**src/rtl/answer_period_if.sv**
```systemverilog
// answer_period_if: handshake and display bundle of the answer-window timer.
//   slave  - seen from the timer (answerSig in, pulse/level/segments out)
//   master - seen from the quiz controller / display driver
interface answer_period_if;

  // Opens the answer window (one-cycle pulse).
  logic       answerSig;
  // One-cycle pulse when the window ends.
  logic       postSig;
  // High for the whole window; freezes the main counter.
  logic       stopCount;
  // Active-low 7-segment codes, bit7 = dp, bits 6..0 = g..a.
  logic [7:0] answerSeg0;
  logic [7:0] answerSeg1;
  logic [7:0] answerSeg2;
  logic [7:0] answerSeg3;

  modport slave (
    input  answerSig,
    output postSig,
    output stopCount,
    output answerSeg0,
    output answerSeg1,
    output answerSeg2,
    output answerSeg3
  );

  modport master (
    output answerSig,
    input  postSig,
    input  stopCount,
    input  answerSeg0,
    input  answerSeg1,
    input  answerSeg2,
    input  answerSeg3
  );

endinterface : answer_period_if

```
**src/rtl/answer_period.sv**
```systemverilog
// answer_period: answer-window timer for the SymCounter quiz display.
//   A one-cycle answerSig pulse opens a countdown of ANSWER_SECS seconds,
//   counted on Clk1Hz ticks. stopCount is high for the whole window and
//   postSig pulses for one cycle when it expires. The remaining seconds and
//   an "An" tag are shown on four active-low 7-segment digits.
// Parameter:
//   ANSWER_SECS - window length in seconds, legal range 1..99.
// Optional feature macro:
//   ANSWER_EARLY_STOP_EN - when defined, answerSig during the window ends it
//   at the next edge with the same outputs as a normal expiry.
// All logic runs on the rising edge of Clk100M; Rst_n is asynchronous,
// active-low, and aborts a running window without producing postSig.
module answer_period #(
  parameter int ANSWER_SECS = 30
) (
  input  logic            Clk100M,
  input  logic            Rst_n,
  input  logic            Clk1Hz,
  answer_period_if.slave  ap
);

  // Window length as a 7-bit load value.
  localparam logic [6:0] SECS_LOAD = 7'(ANSWER_SECS);

  // Segment codes (active-low, dp off).
  localparam logic [7:0] SEG_BLANK = 8'hFF;
  localparam logic [7:0] SEG_A     = 8'h88;
  localparam logic [7:0] SEG_N     = 8'hAB;

  typedef enum logic {
    ST_IDLE      = 1'b0,
    ST_ANSWERING = 1'b1
  } state_t;

  // Registered state.
  state_t      r_state;
  logic [6:0]  r_remaining;
  logic        r_post;
  logic        r_stop;

  // Next-state values.
  state_t      w_state_nxt;
  logic [6:0]  w_remaining_nxt;
  logic        w_post_nxt;
  logic        w_stop_nxt;

  // Decoded display.
  logic [7:0]  w_seg0;
  logic [7:0]  w_seg1;
  logic [7:0]  w_seg2;
  logic [7:0]  w_seg3;

  // Decimal digit to active-low 7-segment code; out-of-range codes blank.
  function automatic logic [7:0] seg_digit(input logic [3:0] digit);
    logic [7:0] code;
    case (digit)
      4'd0:    code = 8'hC0;
      4'd1:    code = 8'hF9;
      4'd2:    code = 8'hA4;
      4'd3:    code = 8'hB0;
      4'd4:    code = 8'h99;
      4'd5:    code = 8'h92;
      4'd6:    code = 8'h82;
      4'd7:    code = 8'hF8;
      4'd8:    code = 8'h80;
      4'd9:    code = 8'h90;
      default: code = 8'hFF;
    endcase
    return code;
  endfunction

  // Tens digit of a 0..99 value.
  function automatic logic [3:0] tens_of(input logic [6:0] value);
    logic [6:0] quot;
    quot = value / 7'd10;
    return quot[3:0];
  endfunction

  // Units digit of a 0..99 value.
  function automatic logic [3:0] units_of(input logic [6:0] value);
    logic [6:0] quot;
    logic [6:0] rem;
    quot = value / 7'd10;
    rem  = value - (quot * 7'd10);
    return rem[3:0];
  endfunction

  // State, counter and output registers; reset aborts any running window.
  always_ff @(posedge Clk100M or negedge Rst_n) begin
    if (!Rst_n) begin
      r_state     <= ST_IDLE;
      r_remaining <= 7'd0;
      r_post      <= 1'b0;
      r_stop      <= 1'b0;
    end else begin
      r_state     <= w_state_nxt;
      r_remaining <= w_remaining_nxt;
      r_post      <= w_post_nxt;
      r_stop      <= w_stop_nxt;
    end
  end

  // Next-state logic: open on answerSig, count down on ticks, close with one postSig.
  always_comb begin
    w_state_nxt     = r_state;
    w_remaining_nxt = r_remaining;
    w_post_nxt      = 1'b0;
    w_stop_nxt      = r_stop;

    case (r_state)
      ST_IDLE: begin
        // A tick coinciding with the opening pulse is deliberately dropped,
        // so the first displayed value is always the full window length.
        if (ap.answerSig) begin
          w_state_nxt     = ST_ANSWERING;
          w_remaining_nxt = SECS_LOAD;
          w_stop_nxt      = 1'b1;
        end else begin
          w_state_nxt     = ST_IDLE;
          w_remaining_nxt = 7'd0;
          w_stop_nxt      = 1'b0;
        end
      end

      ST_ANSWERING: begin
`ifdef ANSWER_EARLY_STOP_EN
        // Early stop and final tick share one close-out path, so a
        // coincident pair still yields a single postSig.
        if (ap.answerSig || (Clk1Hz && (r_remaining <= 7'd1))) begin
          w_state_nxt     = ST_IDLE;
          w_remaining_nxt = 7'd0;
          w_stop_nxt      = 1'b0;
          w_post_nxt      = 1'b1;
        end else if (Clk1Hz) begin
          w_remaining_nxt = r_remaining - 7'd1;
        end else begin
          w_remaining_nxt = r_remaining;
        end
`else
        if (Clk1Hz) begin
          if (r_remaining > 7'd1) begin
            w_remaining_nxt = r_remaining - 7'd1;
          end else begin
            // Last second elapsed (a zero count is also closed out safely).
            w_state_nxt     = ST_IDLE;
            w_remaining_nxt = 7'd0;
            w_stop_nxt      = 1'b0;
            w_post_nxt      = 1'b1;
          end
        end else begin
          w_remaining_nxt = r_remaining;
        end
`endif
      end

      default: begin
        // Unreachable encoding: fall back to a quiet idle.
        w_state_nxt     = ST_IDLE;
        w_remaining_nxt = 7'd0;
        w_stop_nxt      = 1'b0;
        w_post_nxt      = 1'b0;
      end
    endcase
  end

  // Display decode from registered state: blank when idle, "An" + seconds when answering.
  always_comb begin
    w_seg0 = SEG_BLANK;
    w_seg1 = SEG_BLANK;
    w_seg2 = SEG_BLANK;
    w_seg3 = SEG_BLANK;
    if (r_state == ST_ANSWERING) begin
      w_seg3 = SEG_A;
      w_seg2 = SEG_N;
      // Tens digit 0 is shown as '0', not blanked.
      w_seg1 = seg_digit(tens_of(r_remaining));
      w_seg0 = seg_digit(units_of(r_remaining));
    end else begin
      w_seg0 = SEG_BLANK;
      w_seg1 = SEG_BLANK;
      w_seg2 = SEG_BLANK;
      w_seg3 = SEG_BLANK;
    end
  end

  assign ap.postSig    = r_post;
  assign ap.stopCount  = r_stop;
  assign ap.answerSeg0 = w_seg0;
  assign ap.answerSeg1 = w_seg1;
  assign ap.answerSeg2 = w_seg2;
  assign ap.answerSeg3 = w_seg3;

endmodule : answer_period

```
**src/flat_wrapper.sv**
```systemverilog
// flat-port wrapper written by rule: the top's interface ports become plain ports
module answer_period_flat 
#(
  parameter int ANSWER_SECS = 30
)
  (Clk100M, Rst_n, Clk1Hz, ap_answerSig, ap_postSig, ap_stopCount, ap_answerSeg0, ap_answerSeg1, ap_answerSeg2, ap_answerSeg3);
  answer_period_if ap_i ();
  input  logic Clk100M;
  input  logic Rst_n;
  input  logic Clk1Hz;
  input wire logic [$bits(ap_i.answerSig)-1:0] ap_answerSig;
  output wire logic [$bits(ap_i.postSig)-1:0] ap_postSig;
  output wire logic [$bits(ap_i.stopCount)-1:0] ap_stopCount;
  output wire logic [$bits(ap_i.answerSeg0)-1:0] ap_answerSeg0;
  output wire logic [$bits(ap_i.answerSeg1)-1:0] ap_answerSeg1;
  output wire logic [$bits(ap_i.answerSeg2)-1:0] ap_answerSeg2;
  output wire logic [$bits(ap_i.answerSeg3)-1:0] ap_answerSeg3;
  assign ap_i.answerSig = ap_answerSig;
  assign ap_postSig = ap_i.postSig;
  assign ap_stopCount = ap_i.stopCount;
  assign ap_answerSeg0 = ap_i.answerSeg0;
  assign ap_answerSeg1 = ap_i.answerSeg1;
  assign ap_answerSeg2 = ap_i.answerSeg2;
  assign ap_answerSeg3 = ap_i.answerSeg3;
  answer_period #(.ANSWER_SECS(ANSWER_SECS)) u_core (.Clk100M(Clk100M), .Rst_n(Rst_n), .Clk1Hz(Clk1Hz), .ap(ap_i));
endmodule
```
**config.mk**
```make
export PLATFORM = asap7
export DESIGN_NAME = answer_period_flat
export DESIGN_NICKNAME = d
export VERILOG_FILES = /design/src/rtl/answer_period_if.sv /design/src/rtl/answer_period.sv /design/src/flat_wrapper.sv
export SDC_FILE = /design/constraint.sdc
export NUM_CORES = 1
export LEC_CHECK = 0
export BUFFER_PORTS_ARGS = -buffer_cell BUFx2_ASAP7_75t_R
export CORE_ASPECT_RATIO = 1.2
export CORE_MARGIN = 1.5
export CORE_UTILIZATION = 40
export CORNER = TC
export CTS_BUF_LIST = BUFx4_ASAP7_75t_R BUFx8_ASAP7_75t_R
export CTS_CLUSTER_DIAMETER = 5
export DETAILED_ROUTE_END_ITERATION = 8
export PLACE_DENSITY_LB_ADDON = 0.08
export SLEW_MARGIN = 20
export SYNTH_ARGS = -nofsm -noshare
export SYNTH_HDL_FRONTEND = slang
export SYNTH_SLANG_ARGS = --single-unit
```
**constraint.sdc**
```tcl
# times in ps, capacitances in fF
create_clock -name Clk100M -period 482 [get_ports Clk100M]
set_input_delay 24.1 -clock Clk100M [delete_from_list [all_inputs] [get_ports Clk100M]]
set_output_delay 24.1 -clock Clk100M [all_outputs]
set_load 1 [all_outputs]
```
**Yosys cells after proc, flatten, opt, wreduce, memory -nomap -nowiden**

Memory sizes are Yosys's and may differ from the RTL's.
Cells that the tools add are included.

- Add/subtract/negate cells: 2
- Multiply operators: 1
- Div/mod/pow operators: 1
- $lt $le $gt $ge: 1
- Equality and inequality tests: 2
- Shifts and indexed selects: 0
- Mux-type cells: 18
- Bitwise gates (word level): 1
- Reduce and logical (&&, ||, !) cells: 1

Operators by type and width:

| operator | number |
|---|---|
| $mux W7 | 4 |
| $mux W8 | 2 |
| $pmux W7 S2 | 1 |
| $mux W1 | 8 |
| $div A7 B4 Y7 const B | 1 |
| $gt A7 B1 Y1 const B | 1 |
| $mul A7 B3 Y3 const B | 1 |
| $sub A7 B1 Y7 const B | 1 |
| $mux W5 | 1 |
| $ne A2 B2 Y1 const B | 2 |
| $pmux W1 S2 | 2 |
| $sub A4 B4 Y4 | 1 |
| $reduce_and A2 Y1 | 1 |
| $not A1 Y1 | 1 |

- Flip-flop bits (word level): 10
- Bits in latches: 0
- RAM bits: 0
- Bits in read-only memories: 224
- Output and inout bits: 34
- Word-level logic and storage cells: 33
- Memories: 2

Memory list:

| memory | depth | bits a word | rd ports | clocked after memory_dff | wr ports | RTL line | RTL |
|---|---|---|---|---|---|---|---|
| (no name shown) | 16 | 7 | 1 | 0 | 0 | answer_period.sv:56 | `case (digit)` |
| (no name shown) | 16 | 7 | 1 | 0 | 0 | answer_period.sv:56 |  |

**Logic depth before layout (Yosys ltp)**

An unclocked memory read counts as a cell.

- Depth in word-level cells: 5
- Mapped depth: 9
- Depth with buffers taken out: 7

**Worst setup path after synthesis**

No wires, ideal clock.

- Path type: register to output
- Start point: register u_core.r_remaining[6]
- End point: output port ap_answerSeg1[1]
- Arrival time: 300.2 ps
- Slack: 157.7 ps
- Cell stages (with the launch flop): 9
- Path buffers: 2
- Cell sequence: DFFASRHQNx1 BUFx12f BUFx12f OA211x2 AO221x1 AOI221x1 XNOR2x2 OR3x1 OA21x2

- Word-level cells in the longest chain between the ends: 3

Ends and longest elaborated chain:

| item | RTL line | RTL |
|---|---|---|
| start, declared | answer_period.sv:37 | `logic [6:0] r_remaining;` |
| start signal, assigned | answer_period.sv:97 | `r_remaining <= w_remaining_nxt;` |
| $div A7 B4 Y7 | answer_period.sv:75 | `quot = value / 7'd10;` |
| $mem_v2 Z16 W7 | n/a |  |
| $mux W8 | answer_period.sv:172 | `if (r_state == ST_ANSWERING) begin` |
| end, declared | flat_wrapper.sv:15 | `output wire logic [$bits(ap_i.answerSeg1)-1:0] ap_answerSeg1;` |

No other way between the ends.

**Worst setup path in the final report**

Same ends and word-level chain as after synthesis.

==> flow_summary.yaml <==
setup_path:
  slowest_stage: "DFFASRHQNx1"
  r2r_cells: 7
  critPathCaptureType: "output port"
  critPathKind: "register to output port"
  critPathArrivalTime_ps: 437
  critPathTopFamily: "flip-flops"
  max_stage_delay_ps: 115
  r2r_start: "u_core.r_remaining[6]"
  crit_chain: "NAND2x1, NOR2x1, AO221x1, AOI221x1, XNOR2x2, OR3x1, OA21x2, BUFx2"
  startpoint_type: "register"
  cp.required_ps: 458
  r2r-end: "u_core.r_remaining[4]"
  reg2reg_slack_ps: 148
  path_buf_inv: 1
  cp_max_fo: 14
power:
  pwr-share-seq_pct: 11.9
  p_switching_mw: 0.2126
  p_int_mw: 0.2607
  power_density_nw_per_um2: 19140
  combPwrFrac_pct: 82.5
  p_sw_share_pct: 44.92
  power_frac_clock_pct: 5.6
  finalPower_mw: 0.4733
  leakage_nw: 18.53
  peakVddDrop_mv: 2.311
detailed_routing:
  vias: 1860
  drt_wl_total_um: 484
  ant_nets: 0
  drtIter0Drc: 65
  vias_per_cell: 6.691
  drtPass1Iterations: 2
  post_drt_wl_per_cell_um: 1.741
  drc: 0
die:
  start_util_pct: 41.95
  coreArea_um2: 53.28
  core.rowCount: 29
  dieArea_um2: 109.9
  die_y_um: 11.19
  ioPinCount: 38
  die-width_um: 9.823
timing:
  tns_ps: 0
  worstMarginPinSlew_ps: 142.1
  relSlewSlack_pct: 55.59
  hold_viol_final: 0
  slew_violations: 0
  rsz0062_at_grt: "no"
  fin_skew_ps: 1.566
  hold_ws_ps: 6.733
  period_needed_ps: 461.3
  fin_crit_sh_pct: 95.71
  setup_viol: 0
  max_freq_mhz: 2168
yosys:
  ys_seq_area_share_pct: 16.96
  synthArstFlopShare_pct: 100.0
  yosys_most_used_dff: "DFFASRHQNx1"
  synth_compound_area_share_pct: 28.25
  yosys.area_share.simple_pct: 28.44
  ys_types: 39
  synth_fa_ha_area_share_pct: 1.174
  yosys_warnings: 1
  avgSynthCellArea_um2: 0.1146
  syn_inst: 195
  syn_area_um2: 22.35
  synthXorXnorAreaFrac_pct: 5.871
  synth_comb_area_leader: "simple AND/OR/NAND/NOR gates"
  synth.ff_latch_count: 10
place:
  dpl_cell_area_um2: 24.10
  gp_congestion: 0.4880
  io_buffers: 28
  dp_hpwl_um: 378.5
  placed_cells: 272
clocking:
  cts_setup_buffers: 0
  cts_max_level: 1
  cts.reportedPaths.clkPinSlew_ps: 15
  postCtsHoldBufs: 2
  clock_sinks: 10
  cts_tree: "built"
  cts_buffer_depth: 2
  clk_latency_ps: 47
  ctsResizeCount: 0
  clock-root-buffer: "BUFx4"
  cts_buffers: 3
cells_and_area:
  layout_commonest_cell: "BUFx2"
  drive_gt1_share_pct: 39.09
  area_growth_pct: 10.63
  num_antenna_cells: 0
  finalNonFillerCells: 278
  finalNetCount: 225
  layout_common_cells: "BUFx2, TIEHIx1, INVx1"
  final_cell_area_um2: 24.73
global_route:
  grt_pass1_wl_um: 775
  overflow: 0
  grt_max_degree: 27
  grt_usage_pct: 5.277
  grt_pass1_vias: 1646
hold_path:
  hold_path_class: "input port to async pin"
status:
  status: "finished clean"
flow_run:
  drv_cap: 0
-- cell families (layout without fill, tap and decap cells) --
| kind of cell | after synthesis | count (layout) |
|---|---|---|
| fa+ha+maj | 2 | 2 |
| other cells | 1 | 19 |
| xor+xnor | 8 | 8 |
| flops | 10 | 10 |
| buf+inv | 53 | 60 |
| compound gates | 55 | 55 |
| simple gates | 66 | 66 |
-- Yosys cell counts (2+ instances only) --
| cell | number | area [µm²] |
|---|---|---|
| OR3x1 | 13 | 1.137 |
| BUFx2 | 22 | 1.604 |
| OR2x2 | 3 | 0.2624 |
| NAND2x1 | 12 | 1.050 |
| MAJx2 | 2 | 0.2624 |
| AND4x1 | 2 | 0.2041 |
| OAI21x1 | 6 | 0.6998 |
| XNOR2x1 | 2 | 0.3499 |
| NOR2x1 | 4 | 0.3499 |
| AO22x1 | 2 | 0.2624 |
| AND2x2 | 7 | 0.6124 |
| AOI21x1 | 2 | 0.2333 |
| BUFx6f | 4 | 0.5832 |
| AOI221x1 | 2 | 0.4082 |
| INVx1 | 15 | 0.6561 |
| AO221x1 | 4 | 0.5832 |
| BUFx12f | 2 | 0.5249 |
| AND3x1 | 14 | 1.225 |
| BUFx4f | 5 | 0.5832 |
| OR4x1 | 5 | 0.5103 |
| OA21x2 | 14 | 1.429 |
| AO21x1 | 14 | 1.225 |
| DFFASRHQNx1 | 10 | 3.791 |
| XNOR2x2 | 5 | 0.8019 |
| NOR3x1 | 3 | 0.4811 |
| INVx2 | 4 | 0.2333 |
| OA211x2 | 5 | 0.5832 |
-- routing by layer --
| metal | vias up | global-route usage [%] | routed length (µm) |
|---|---|---|---|
| M1 | 694 | - | - |
| M2 | 1035 | 11.60 | 189 |
| M3 | 102 | 11.47 | 252 |
| M4 | 29 | 0.4364 | 23 |
| M5 | 0 | 1.754 | 19 |
| M6 | 0 | 0 | 0 |
| M7 | - | 0 | 0 |
-- worst register-to-register path: stages (launching register included) --
cell	delay (ps)
DFFASRHQNx1	118
BUFx3	45
AND3x1	31
AND3x1	40
INVx1	28
AND3x1	24
AO21x1	22
OA21x2	23
-- flip-flops by register name, summed over array words and instances (netlist names) --
signal / cells
u_core.ap.postSig: 1
u_core.r_state: 1
u_core.ap.stopCount: 1
u_core.r_remaining: 7
-- per-stage QoR --
stage	util (%)	setup slack, ps
finish	46.41	20.70
global route	46.41	6.733
CTS	46.41	23.16
detailed placement	45.24	78.53
global placement	45.24	79.77
floorplan	-	157.7
-- final cells by class --
cell class / count / area (µm²)
tap: 58 / 1.691
multi-input combinational: 131 / 14.24
inverter: 19 / 0.8894
sequential: 10 / 3.791
fill: 317 / 28.55
tie: 19 / 0.8311
timing repair buffer: 37 / 2.799
clock buffer: 4 / 0.4811
-- power groups by stage --
stage | clock (mW) | combinational [mW] | sequential (mW)
floorplan | 0 | 0.346 | 0.0440
global placement | 0 | 0.390 | 0.0576
detailed placement | 0 | 0.393 | 0.0571
CTS | 0.0269 | 0.394 | 0.0569
global route | 0.0278 | 0.412 | 0.0582
finish | 0.0265 | 0.390 | 0.0565
-- worst max-delay path by stage --
stage	startpoint	end	slack (ps)	depth (start not counted)
6_report	u_core.r_remaining[6]	ap_answerSeg1[1]	21	8
3_5_place_dp	u_core.r_remaining[6]	ap_answerSeg1[1]	79	8
5_1_grt	u_core.r_remaining[6]	ap_answerSeg1[0]	7	8
4_1_cts	u_core.r_remaining[6]	ap_answerSeg1[1]	23	8
3_3_place_gp	u_core.r_remaining[6]	ap_answerSeg1[1]	80	8
2_1_floorplan	u_core.r_remaining[6]	ap_answerSeg1[1]	158	8
(Power assumes the default switching activity.)
